--- config.mk ---
export PLATFORM = ihp-sg13g2
export DESIGN_NAME = demultiplexer_1_to_2_stream_flat
export DESIGN_NICKNAME = d
export VERILOG_FILES = /design/src/rtl/demultiplexer_1_to_2_stream_if.sv /design/src/rtl/demultiplexer_1_to_2_stream.sv /design/src/flat_wrapper.sv
export SDC_FILE = /design/constraint.sdc
export NUM_CORES = 1
export LEC_CHECK = 0
export ABC_CLOCK_PERIOD_IN_PS = 3100
export BUFFER_PORTS_ARGS = -buffer_cell sg13g2_buf_2
export CORE_UTILIZATION = 45
export CTS_BUF_LIST = sg13g2_buf_4
export CTS_CLUSTER_DIAMETER = 100
export DETAILED_ROUTE_END_ITERATION = 8
export GPL_TIMING_DRIVEN = 0
export PLACE_DENSITY = 0.74
export SLEW_MARGIN = 25
export SYNTH_ARGS = -nofsm -noshare
export SYNTH_HDL_FRONTEND = slang
export SYNTH_SLANG_ARGS = --single-unit
--- constraint.sdc ---
create_clock -name clk -period 3.1 [get_ports clk]
set_input_delay 0.31 -clock clk [delete_from_list [all_inputs] [get_ports clk]]
set_output_delay 0.31 -clock clk [all_outputs]
set_load 0.03 [all_outputs]
--- src/rtl/demultiplexer_1_to_2_stream_if.sv ---
// rtl/demultiplexer_1_to_2_stream_if.sv - valid/ready beat stream with a per-beat destination select
interface demultiplexer_1_to_2_stream_if #(
    parameter int BUS_WIDTH = 32
);
    logic [BUS_WIDTH-1:0] data;
    logic                 select;
    logic                 valid;
    logic                 ready;

    modport master (
        output data,
        output select,
        output valid,
        input  ready
    );

    modport slave (
        input  data,
        input  select,
        input  valid,
        output ready
    );
endinterface

--- src/rtl/demultiplexer_1_to_2_stream.sv ---
// rtl/demultiplexer_1_to_2_stream.sv - routes one stream to two outputs through independent 2-entry FIFOs
module demultiplexer_1_to_2_stream #(
    parameter int BUS_WIDTH = 32
) (
    input  logic                          clk,
    input  logic                          rst,
    demultiplexer_1_to_2_stream_if.slave  in_s,
    demultiplexer_1_to_2_stream_if.master out1,
    demultiplexer_1_to_2_stream_if.master out2
);
    logic [1:0]           count  [2];
    logic                 rd_ptr [2];
    logic                 wr_ptr [2];
    logic [BUS_WIDTH-1:0] mem    [2][2];

    logic       accept;
    logic [1:0] push;
    logic [1:0] pop;

    // Readiness looks only at the registered fill level, so a full FIFO refuses
    // a beat even if it is being popped on the same edge.
    assign in_s.ready = (in_s.select ? count[1] : count[0]) < 2'd2;
    assign accept     = in_s.valid & in_s.ready;
    assign push[0]    = accept & ~in_s.select;
    assign push[1]    = accept &  in_s.select;
    assign pop[0]     = (count[0] != 2'd0) & out1.ready;
    assign pop[1]     = (count[1] != 2'd0) & out2.ready;

    always_ff @(posedge clk or posedge rst) begin
        if (rst) begin
            for (int n = 0; n < 2; n++) begin
                count[n]  <= 2'd0;
                rd_ptr[n] <= 1'b0;
                wr_ptr[n] <= 1'b0;
                mem[n][0] <= '0;
                mem[n][1] <= '0;
            end
        end else begin
            for (int n = 0; n < 2; n++) begin
                if (push[n]) begin
                    mem[n][wr_ptr[n]] <= in_s.data;
                    wr_ptr[n]         <= ~wr_ptr[n];
                end
                if (pop[n]) begin
                    rd_ptr[n] <= ~rd_ptr[n];
                end
                count[n] <= count[n] + {1'b0, push[n]} - {1'b0, pop[n]};
            end
        end
    end

    // The select field on each output just tags which destination it is.
    assign out1.data   = mem[0][rd_ptr[0]];
    assign out1.valid  = (count[0] != 2'd0);
    assign out1.select = 1'b0;

    assign out2.data   = mem[1][rd_ptr[1]];
    assign out2.valid  = (count[1] != 2'd0);
    assign out2.select = 1'b1;
endmodule

--- src/flat_wrapper.sv ---
// flat-port wrapper written by rule: the top's interface ports become plain ports
module demultiplexer_1_to_2_stream_flat 
#(
    parameter int BUS_WIDTH = 32
)
  (clk, rst, in_s_data, in_s_select, in_s_valid, in_s_ready, out1_data, out1_select, out1_valid, out1_ready, out2_data, out2_select, out2_valid, out2_ready);
  demultiplexer_1_to_2_stream_if #(.BUS_WIDTH(BUS_WIDTH)) in_s_i ();
  demultiplexer_1_to_2_stream_if #(.BUS_WIDTH(BUS_WIDTH)) out1_i ();
  demultiplexer_1_to_2_stream_if #(.BUS_WIDTH(BUS_WIDTH)) out2_i ();
  input  logic clk;
  input  logic rst;
  input wire logic [$bits(in_s_i.data)-1:0] in_s_data;
  input wire logic [$bits(in_s_i.select)-1:0] in_s_select;
  input wire logic [$bits(in_s_i.valid)-1:0] in_s_valid;
  output wire logic [$bits(in_s_i.ready)-1:0] in_s_ready;
  output wire logic [$bits(out1_i.data)-1:0] out1_data;
  output wire logic [$bits(out1_i.select)-1:0] out1_select;
  output wire logic [$bits(out1_i.valid)-1:0] out1_valid;
  input wire logic [$bits(out1_i.ready)-1:0] out1_ready;
  output wire logic [$bits(out2_i.data)-1:0] out2_data;
  output wire logic [$bits(out2_i.select)-1:0] out2_select;
  output wire logic [$bits(out2_i.valid)-1:0] out2_valid;
  input wire logic [$bits(out2_i.ready)-1:0] out2_ready;
  assign in_s_i.data = in_s_data;
  assign in_s_i.select = in_s_select;
  assign in_s_i.valid = in_s_valid;
  assign in_s_ready = in_s_i.ready;
  assign out1_data = out1_i.data;
  assign out1_select = out1_i.select;
  assign out1_valid = out1_i.valid;
  assign out1_i.ready = out1_ready;
  assign out2_data = out2_i.data;
  assign out2_select = out2_i.select;
  assign out2_valid = out2_i.valid;
  assign out2_i.ready = out2_ready;
  demultiplexer_1_to_2_stream #(.BUS_WIDTH(BUS_WIDTH)) u_core (.clk(clk), .rst(rst), .in_s(in_s_i), .out1(out1_i), .out2(out2_i));
endmodule
==> run metrics, run 1 <==
run status=finished, violations left; failing checks=fanout limit; largest net degree at the start of global routing=17; post-synthesis compound-gate area fraction=0.00495; Total Power=7.58 mW; Avg Cell Area, Syn=~28 sq um; nets=626; GRT Total Usage=0.0773; Critical Path RT=2.79 ns; Final setup viols=0; Hold Buf Count CTS=0; clk slew on worst S/H paths=0.04 ns; hold depth=2; maximum clock path buffer count=3; commonest cells in the synthesized netlist=mux2_1 (191), dfrbpq_1 (136), buf_8 (10), nand2_1 (7), buf_2 (6); Worst Path Arrival=1.56 ns; Port Buffers=104; Power Density=583 nW/um^2; Die W=191 um; Cell variety after synth=25; sequential element share of the synthesized area=0.605; fraction of layout cells with a size suffix above 1=0.303; r2r setup slk=1.75 ns; area of the multi-input gates=3840 sq um; top_reg_cell synth=dfrbpq_1; Synth Register Bits=approximately 140; R2R depth=5; n_diodes=0; root buffer cell=buf_4; largest cells by area after synthesis=dfrbpq_1 (61%), mux2_1 (31%), buf_8 (2.1%), buf_16 (1.2%), buf_2 (0.49%); CTS resizes=0; Critical Path Source Type=flop; crit path time final=roughly 1.9 ns; Num CTS Buffers=49; Die H=between 150 and 200 um; initial antenna violation count=0; H-tree levels=5; worst setup path category=flop to output pin; Crit. End Element=output pin; Layout area overhead=18.2%; Syn Inst Count=just under 400; top-area cell type share of the netlist area=0.605; WL final=20500 um; crit share post-route=0.602; DR WL/cell=~35 um; largest family of logic cells by synthesized area=multiplexers; Die Area=roughly 37000 sq um; Hold Path End=u_core.count[1]; Worst slew margin=0.849; Skew-Pair Late Insertion Delay=0.39 ns; standard-cell rows=around 40; Hold WC Path Type=input port to flop; Pins Over Slew Limit=0; mapped cell area=11000 sq um; Worst VDD drop=0.00639 V; DR vias=around 3700; reg-to-reg endpoint=u_core.mem[59]; Synth Warn #=1; clk_skew=0.0111 ns; mux cell area share after synthesis=0.318; HP Start=out2_ready; xor/xnor cell area share of the yosys netlist=0.00659; first-pass iteration count of the detailed router=4; initial core utilization=0.455; Post-DP HPWL=15400 um; max-fanout violation count=1; Tap Count=0; setup TNS=0 ns; core box area=24200 sq um; Filler Cells Inserted=about 1300; RD Place Congestion=0.488; drt via density=between 6 and 7; Top-Level Pins=~110; CP Max Fanout=8; Peak Freq=536 MHz; Reg2Reg Launch Point=u_core.count[1]; Hold Fails Final Rpt=0; simple-gate share of the synthesized area=0.0185; max-cap viol count=0; postcts setup bufs=0; Syn Nets=around 430; GR Overflow Total=0; top-count cell post-synth=mux2_1; DRC=0; leakage power=roughly 800 nW; CTS tree=done; Worst Max-Slew Pin Slew=0.378 ns; DRT antenna net count=0; clock sink count=136; cell taking the most area after synthesis=dfrbpq_1; register area=6660 sq um; first-iteration detailed-routing DRC count=140; RSZ-0062 raised after global routing=false; first-pass GRT wire length=roughly 31000 um; vias in the first global route=between 4000 and 5000
==> area by class of cell <==
cell class                 count  area share
sequential                   136       0.512
multi-input combinational    225       0.295
timing repair buffer         146      0.0960
clock buffer                  49      0.0547
buffer                        25      0.0367
clock inverter                 8     0.00335
inverter                       3     0.00126
tie                            2     0.00112
==> sequential cells by signal, summed over array words and instances (netlist names) <==
name,cells
u_core.count,4
u_core.rd_ptr,2
u_core.wr_ptr,2
u_core.mem,128
==> worst max-delay path, cell delays in order (launching register included) <==
cell and delay, ns:
dfrbpq_1 0.17, buf_1 0.16, buf_1 0.19, buf_1 0.28, mux2_1 0.24, buf_2 0.12
==> report_power, final <==
group | switching (mW) | internal (mW)
Sequential | 0.284 | 3.57
Clock | 0.461 | 0.583
Combinational | 1.32 | 1.36
==> cell families after synthesis <==
family,count (synthesis)
AND/OR/NAND/NOR,21
AO/OA/AOI/OAI,6
XOR/XNOR,5
other,2
flip-flops,136
buffers and inverters,28
multiplexers,193
==> worst max-delay path by stage <==
stage	slack (ns)	to	startpoint	depth (start not counted)
final	1.23	out2_data[29]	u_core.rd_ptr[0]	5
after global routing	1.07	out2_data[29]	u_core.rd_ptr[0]	5
after CTS	1.17	out2_data[29]	u_core.rd_ptr[0]	5
after detailed placement	1.44	u_core.mem[96]	in_s_select	6
after global placement	-0.49	u_core.mem[85]	rst	2
after floorplan	0.26	u_core.count[0]	rst	1
==> stage by stage <==
step                       util  std cells  cell area [sq um]  setup slack [ns]  hold slack [ns]
after floorplan               -        391              11000             0.260            0.275
after global placement    0.494        495              11900            -0.488            0.287
after detailed placement  0.507        537              12300              1.44            0.295
after CTS                 0.538        594              13000              1.17           0.0745
after global routing      0.538        594              13000              1.07           0.0616
final                     0.538        594              13000              1.23           0.0992
==> routing by layer <==
layer / part of all wire / GRT usage / wire length, um / up-vias
Metal3: 0.46 / 0.128 / 9390 / 27
Metal2: 0.53 / 0.187 / 10900 / 1733
Metal1: - / - / - / 1897
Metal5: 0 / 0 / 0 / -
Metal4: 0.0094 / 0 / 192 / 0
==> layout by cell type, fill, tap and decap left out, drive strengths merged, types with 2 or more instances in the layout <==
cell      n
a21oi     2
mux2    193
buf     220
o21ai     4
and2      2
xor2      2
or2       2
nor3      2
nand2     7
nor2b     2
nor2      3
dfrbpq  136
inv      11
xnor2     3
Power figures use the tool's default switching activity.
==> run 2, diff against run 1 <==
Settings changed: ABC_CLOCK_PERIOD_IN_PS 3100 to 1800.
Clock period 3.1 ns to 1.8 ns, I/O delays scaled along.
==> run metrics, run 2 (synthesized netlist as in run 1, its figures left out) <==
Die Area=roughly 37000 sq um; Worst VDD drop=0.00720 V; Worst Max-Slew Pin Slew=0.387 ns; Die W=191 um; initial core utilization=0.455; Worst Path Arrival=1.44 ns; nets=660; worst setup path category=flop to output pin; worst setup path start=u_core.rd_ptr[0]; Psw=3.57 mW; max-fanout violation count=1; n_diodes=0; Reg2Reg Launch Point=u_core.count[1]; pre-CTS WS=0.222 ns; most common cell after layout, fill and taps aside=mux2_1; register area=6660 sq um; area of the multi-input gates=3840 sq um; H-tree levels=5; run status=finished, violations left; commonest cells after routing, fill and taps aside=mux2_1 (191), dfrbpq_1 (136), buf_2 (115); Top-Level Pins=between 100 and 150; clk slew on worst S/H paths=0.04 ns; first-iteration detailed-routing DRC count=106; net switching fraction of the power=0.272; CTS tree=done; Layout area overhead=23.4%; Filler Cells Inserted=~1200; crit path time final=1.62 ns; first-pass iteration count of the detailed router=4; Critical Path Source Type=flop; number of flip-flops in the largest register=128; Most flops, register=u_core.mem; Post-DP HPWL=between 15000 and 20000 um; final worst setup slack=0.180 ns; Pint=9.55 mW; R2R depth=5; Comb power frac=0.356; Layout Utilization=0.562; standard-cell rows=41; r2r setup slk=0.42 ns; vias in the first global route=4406; clk_skew=0.00753 ns; Die H=191 um; Power Density=966 nW/um^2; clock sink count=~140; postcts setup bufs=0; share of power burned in registers=0.507; Skew-Pair Late Insertion Delay=roughly 0.4 ns; leakage power=772 nW; Peak Freq=between 600 and 700 MHz; maximum clock path buffer count=3; RD Place Congestion=0.500; crit path capture=out2_data[28]; initial antenna violation count=0; Tap Count=0; Final setup viols=0; fraction of layout cells with a size suffix above 1=0.298; DR vias=3744; WL final=20800 um; GR Overflow Total=0; top flop regs=u_core.mem x128, u_core.count x4; Num CTS Buffers=49; RSZ-0062 raised after global routing=false; Clock Power Share=0.136; Hold WC Path Type=input port to flop; non-filler instance count after layout=~630; CP Max Fanout=8; DRT antenna net count=0; GRT Total Usage=0.0793; reg-to-reg endpoint=u_core.mem[33]; max-cap viol count=0; placed cells=537; Crit. End Element=output pin; Port Buffers=about 100; first-pass GRT wire length=roughly 32000 um; core box area=24200 sq um; DR WL/cell=33.1 um; crit share post-route=0.900; drt via density=between 5 and 6; Pins Over Slew Limit=0; DRC=0; Hold Fails Final Rpt=0; root buffer cell=buf_4; largest net degree at the start of global routing=17; Worst slew margin=0.846; Critical Path RT=1.62 ns; failing checks=fanout limit
[run 2: layer usage]
layer / GRT usage / routed length, um
Metal2: 0.192 / 11400
Metal5: 0 / 0
Metal4: 0.000244 / 23
Metal3: 0.131 / 9350
[run 2: worst max-delay path, stage by stage, from the launching register on]
cell	delay (ns)
dfrbpq_1	0.17
buf_1	0.15
buf_1	0.21
buf_4	0.20
mux2_1	0.19
buf_2	0.12
[run 2: per-stage QoR]
step	TNS [ns]	cell area (sq um)	hold slack [ns]	power, mW
5_1_grt	0	13600	0.0265	13.7
2_1_floorplan	0	11000	0.254	9.85
4_1_cts	0	13600	0.000794	13.2
3_5_place_dp	0	12300	0.296	11.4
6_report	0	13600	0.0579	13.1
3_3_place_gp	-26.36	12000	0.287	11.2
[run 2: area by class of cell]
cell class,count,share of cell area
inverters,3,0.00134
multi-input cells,225,0.282
clock inverters,8,0.00321
clock buffers,49,0.0524
tie cells,2,0.00107
plain buffers,25,0.0351
repair buffers,180,0.134
flip-flops and latches,136,0.491
[run 2: how the worst min path moves through the flow]
stage | startpoint | end | slack (ns) | cells past startpoint
2_1_floorplan | out1_ready | u_core.count[3] | 0.25 | 1
3_3_place_gp | u_core.wr_ptr[1] | u_core.wr_ptr[1] | 0.29 | 1
3_5_place_dp | u_core.wr_ptr[0] | u_core.wr_ptr[0] | 0.30 | 1
4_1_cts | in_s_data[29] | u_core.mem[61] | 0.0008 | 2
5_1_grt | in_s_valid | u_core.wr_ptr[1] | 0.03 | 4
6_report | in_s_valid | u_core.wr_ptr[1] | 0.06 | 4
[run 2: timing repair]
item / CTS / global route
resized for setup: 1 / 6
endpoints found under the setup margin: 7 / 39
endpoints found under the hold margin: 106 / 4
hold buffers: 33 / 1
[run 2: power groups by stage]
stage               clock network, mW  registers [mW]  logic [mW]
floorplan                           0            6.52        3.33
global placement                    0            6.64        4.54
detailed placement                  0            6.70        4.68
CTS                              1.81            6.66        4.75
global route                     1.96            6.77        5.02
finish                           1.79            6.65        4.68
==> run 3, diff against run 2 <==
Settings changed: MAX_ROUTING_LAYER set to Metal4, PLACE_DENSITY 0.74 to 0.68, SKIP_LAST_GASP set to 1.
==> run metrics, run 3 (synthesized netlist as in run 1, its figures left out) <==
Critical Path Source Type=flop; Hold Fails Final Rpt=0; GR Overflow Total=0; Hold Path End=u_core.wr_ptr[1]; hold depth=4; RSZ-0062 raised after global routing=false; net switching fraction of the power=0.272; vias in the first global route=4375; initial antenna violation count=0; DR WL/cell=33.2 um; clock sink count=between 100 and 150; clk slew on worst S/H paths=0.04 ns; postcts setup bufs=0; core box area=around 24000 sq um; area of the multi-input gates=between 3000 and 4000 sq um; crit share post-route=0.900; nets=659; most common cell after layout, fill and taps aside=mux2_1; Psw=between 3 and 4 mW; Worst Path Arrival=1.44 ns; CP Max Fanout=8; drt via density=5.98; Die W=191 um; commonest cells after routing, fill and taps aside=mux2_1 (191), dfrbpq_1 (136), buf_2 (116); Port Buffers=104; failing checks=fanout limit; Clock Power Share=0.136; R2R depth=5; n_diodes=0; root buffer cell=buf_4; Peak Freq=617 MHz; Hold WC Path Type=input port to flop; Critical Path RT=~1.6 ns; initial core utilization=0.455; standard-cell rows=41; Die H=between 150 and 200 um; DRT antenna net count=0; register area=6660 sq um; Skew-Pair Late Insertion Delay=0.39 ns; worst setup path start=u_core.rd_ptr[0]; RD Place Congestion=0.617; worst setup path category=flop to output pin; pre-CTS WS=0.249 ns; first-pass GRT wire length=around 32000 um; max-fanout violation count=1; top flop regs=u_core.mem x128, u_core.count x4; largest net degree at the start of global routing=17; Top-Level Pins=around 110; DR vias=3752; Most flops, register=u_core.mem; first-pass iteration count of the detailed router=4; number of flip-flops in the largest register=around 130; H-tree levels=5; Die Area=36600 sq um; run status=finished, violations left; clk_skew=0.00828 ns; Pins Over Slew Limit=0; Reg2Reg Launch Point=u_core.count[1]; reg-to-reg endpoint=u_core.mem[45]; Filler Cells Inserted=1224; Worst VDD drop=between 0.006 and 0.007 V; first-iteration detailed-routing DRC count=172; DRC=0; share of power burned in registers=0.509; crit path time final=1.62 ns; HP Start=in_s_valid; Tap Count=0; fin area=around 14000 sq um; Num CTS Buffers=49; Layout Utilization=0.561; GRT Total Usage=0.109; CTS tree=done; maximum clock path buffer count=3; Comb power frac=0.355; leakage power=~770 nW; fraction of layout cells with a size suffix above 1=0.298; max-cap viol count=0; WL final=20800 um; Power Density=966 nW/um^2; Worst Max-Slew Pin Slew=0.376 ns; Worst slew margin=0.850; Final setup viols=0; Layout area overhead=23.3%; Post-DP HPWL=15500 um; final worst setup slack=between 0.15 and 0.2 ns; Pint=around 9.5 mW; Placed Instance Area=12300 sq um; r2r setup slk=a little over 0.4 ns; Crit. End Element=output pin
-- run 3: cell count changes in the layout (fill, tap and decap cells not counted) --
cell	change
buf_1	-1
buf_2	+1
buf_4	-1
-- run 3: repair_timing --
item                                    CTS  global route
endpoints found under the setup margin   15            41
hold buffers                             31             3
hold endpoints to repair                100            12
gates resized for setup                   2             4
-- run 3: worst max-delay path by stage --
stage                           end  cells past startpoint
floorplan           u_core.count[0]                      1
global placement     u_core.mem[21]                      2
detailed placement   u_core.mem[98]                      6
CTS                   out2_data[12]                      5
global route          out2_data[29]                      4
finish                out2_data[29]                      4
-- run 3: final cells by class --
cell class,instances,share of cell area
tie,2,0.00107
inverter,3,0.00134
timing repair buffer,180,0.134
buffer,24,0.0346
clock inverter,8,0.00321
clock buffer,49,0.0524
multi-input combinational,225,0.283
sequential,136,0.491
-- run 3: metrics by stage --
step	total power [mW]	TNS, ns	hold WS (ns)	std cells
4_1_cts	13.2	0	0.000575	625
3_5_place_dp	11.4	0	0.292	537
5_1_grt	13.7	0	0.0383	627
6_report	13.1	0	0.0697	627
2_1_floorplan	9.85	0	0.254	391
3_3_place_gp	11.2	-25.39	0.287	495
-- run 3: metal layers --
metal   track usage  routed length [um]  vias to the layer above
Metal3        0.131                9740                       14
Metal1            -                   -                     1965
Metal2        0.188               11000                     1773
Metal5            -                   0                        -
Metal4     0.000609                  89                        0
-- run 3: critical path, cell delays in order, from the launching register on --
cell and delay [ns]:
dfrbpq_1 0.32, buf_1 0.19, buf_2 0.21, mux2_1 0.21, buf_2 0.12
-- run 3: power by group through the flow --
| stage | Sequential [mW] | Clock (mW) | Combinational, mW |
|---|---|---|---|
| after detailed placement | 6.69 | 0 | 4.70 |
| after CTS | 6.65 | 1.81 | 4.77 |
| after global placement | 6.64 | 0 | 4.57 |
| final | 6.67 | 1.79 | 4.66 |
| after floorplan | 6.52 | 0 | 3.33 |
| after global routing | 6.78 | 1.96 | 5.00 |
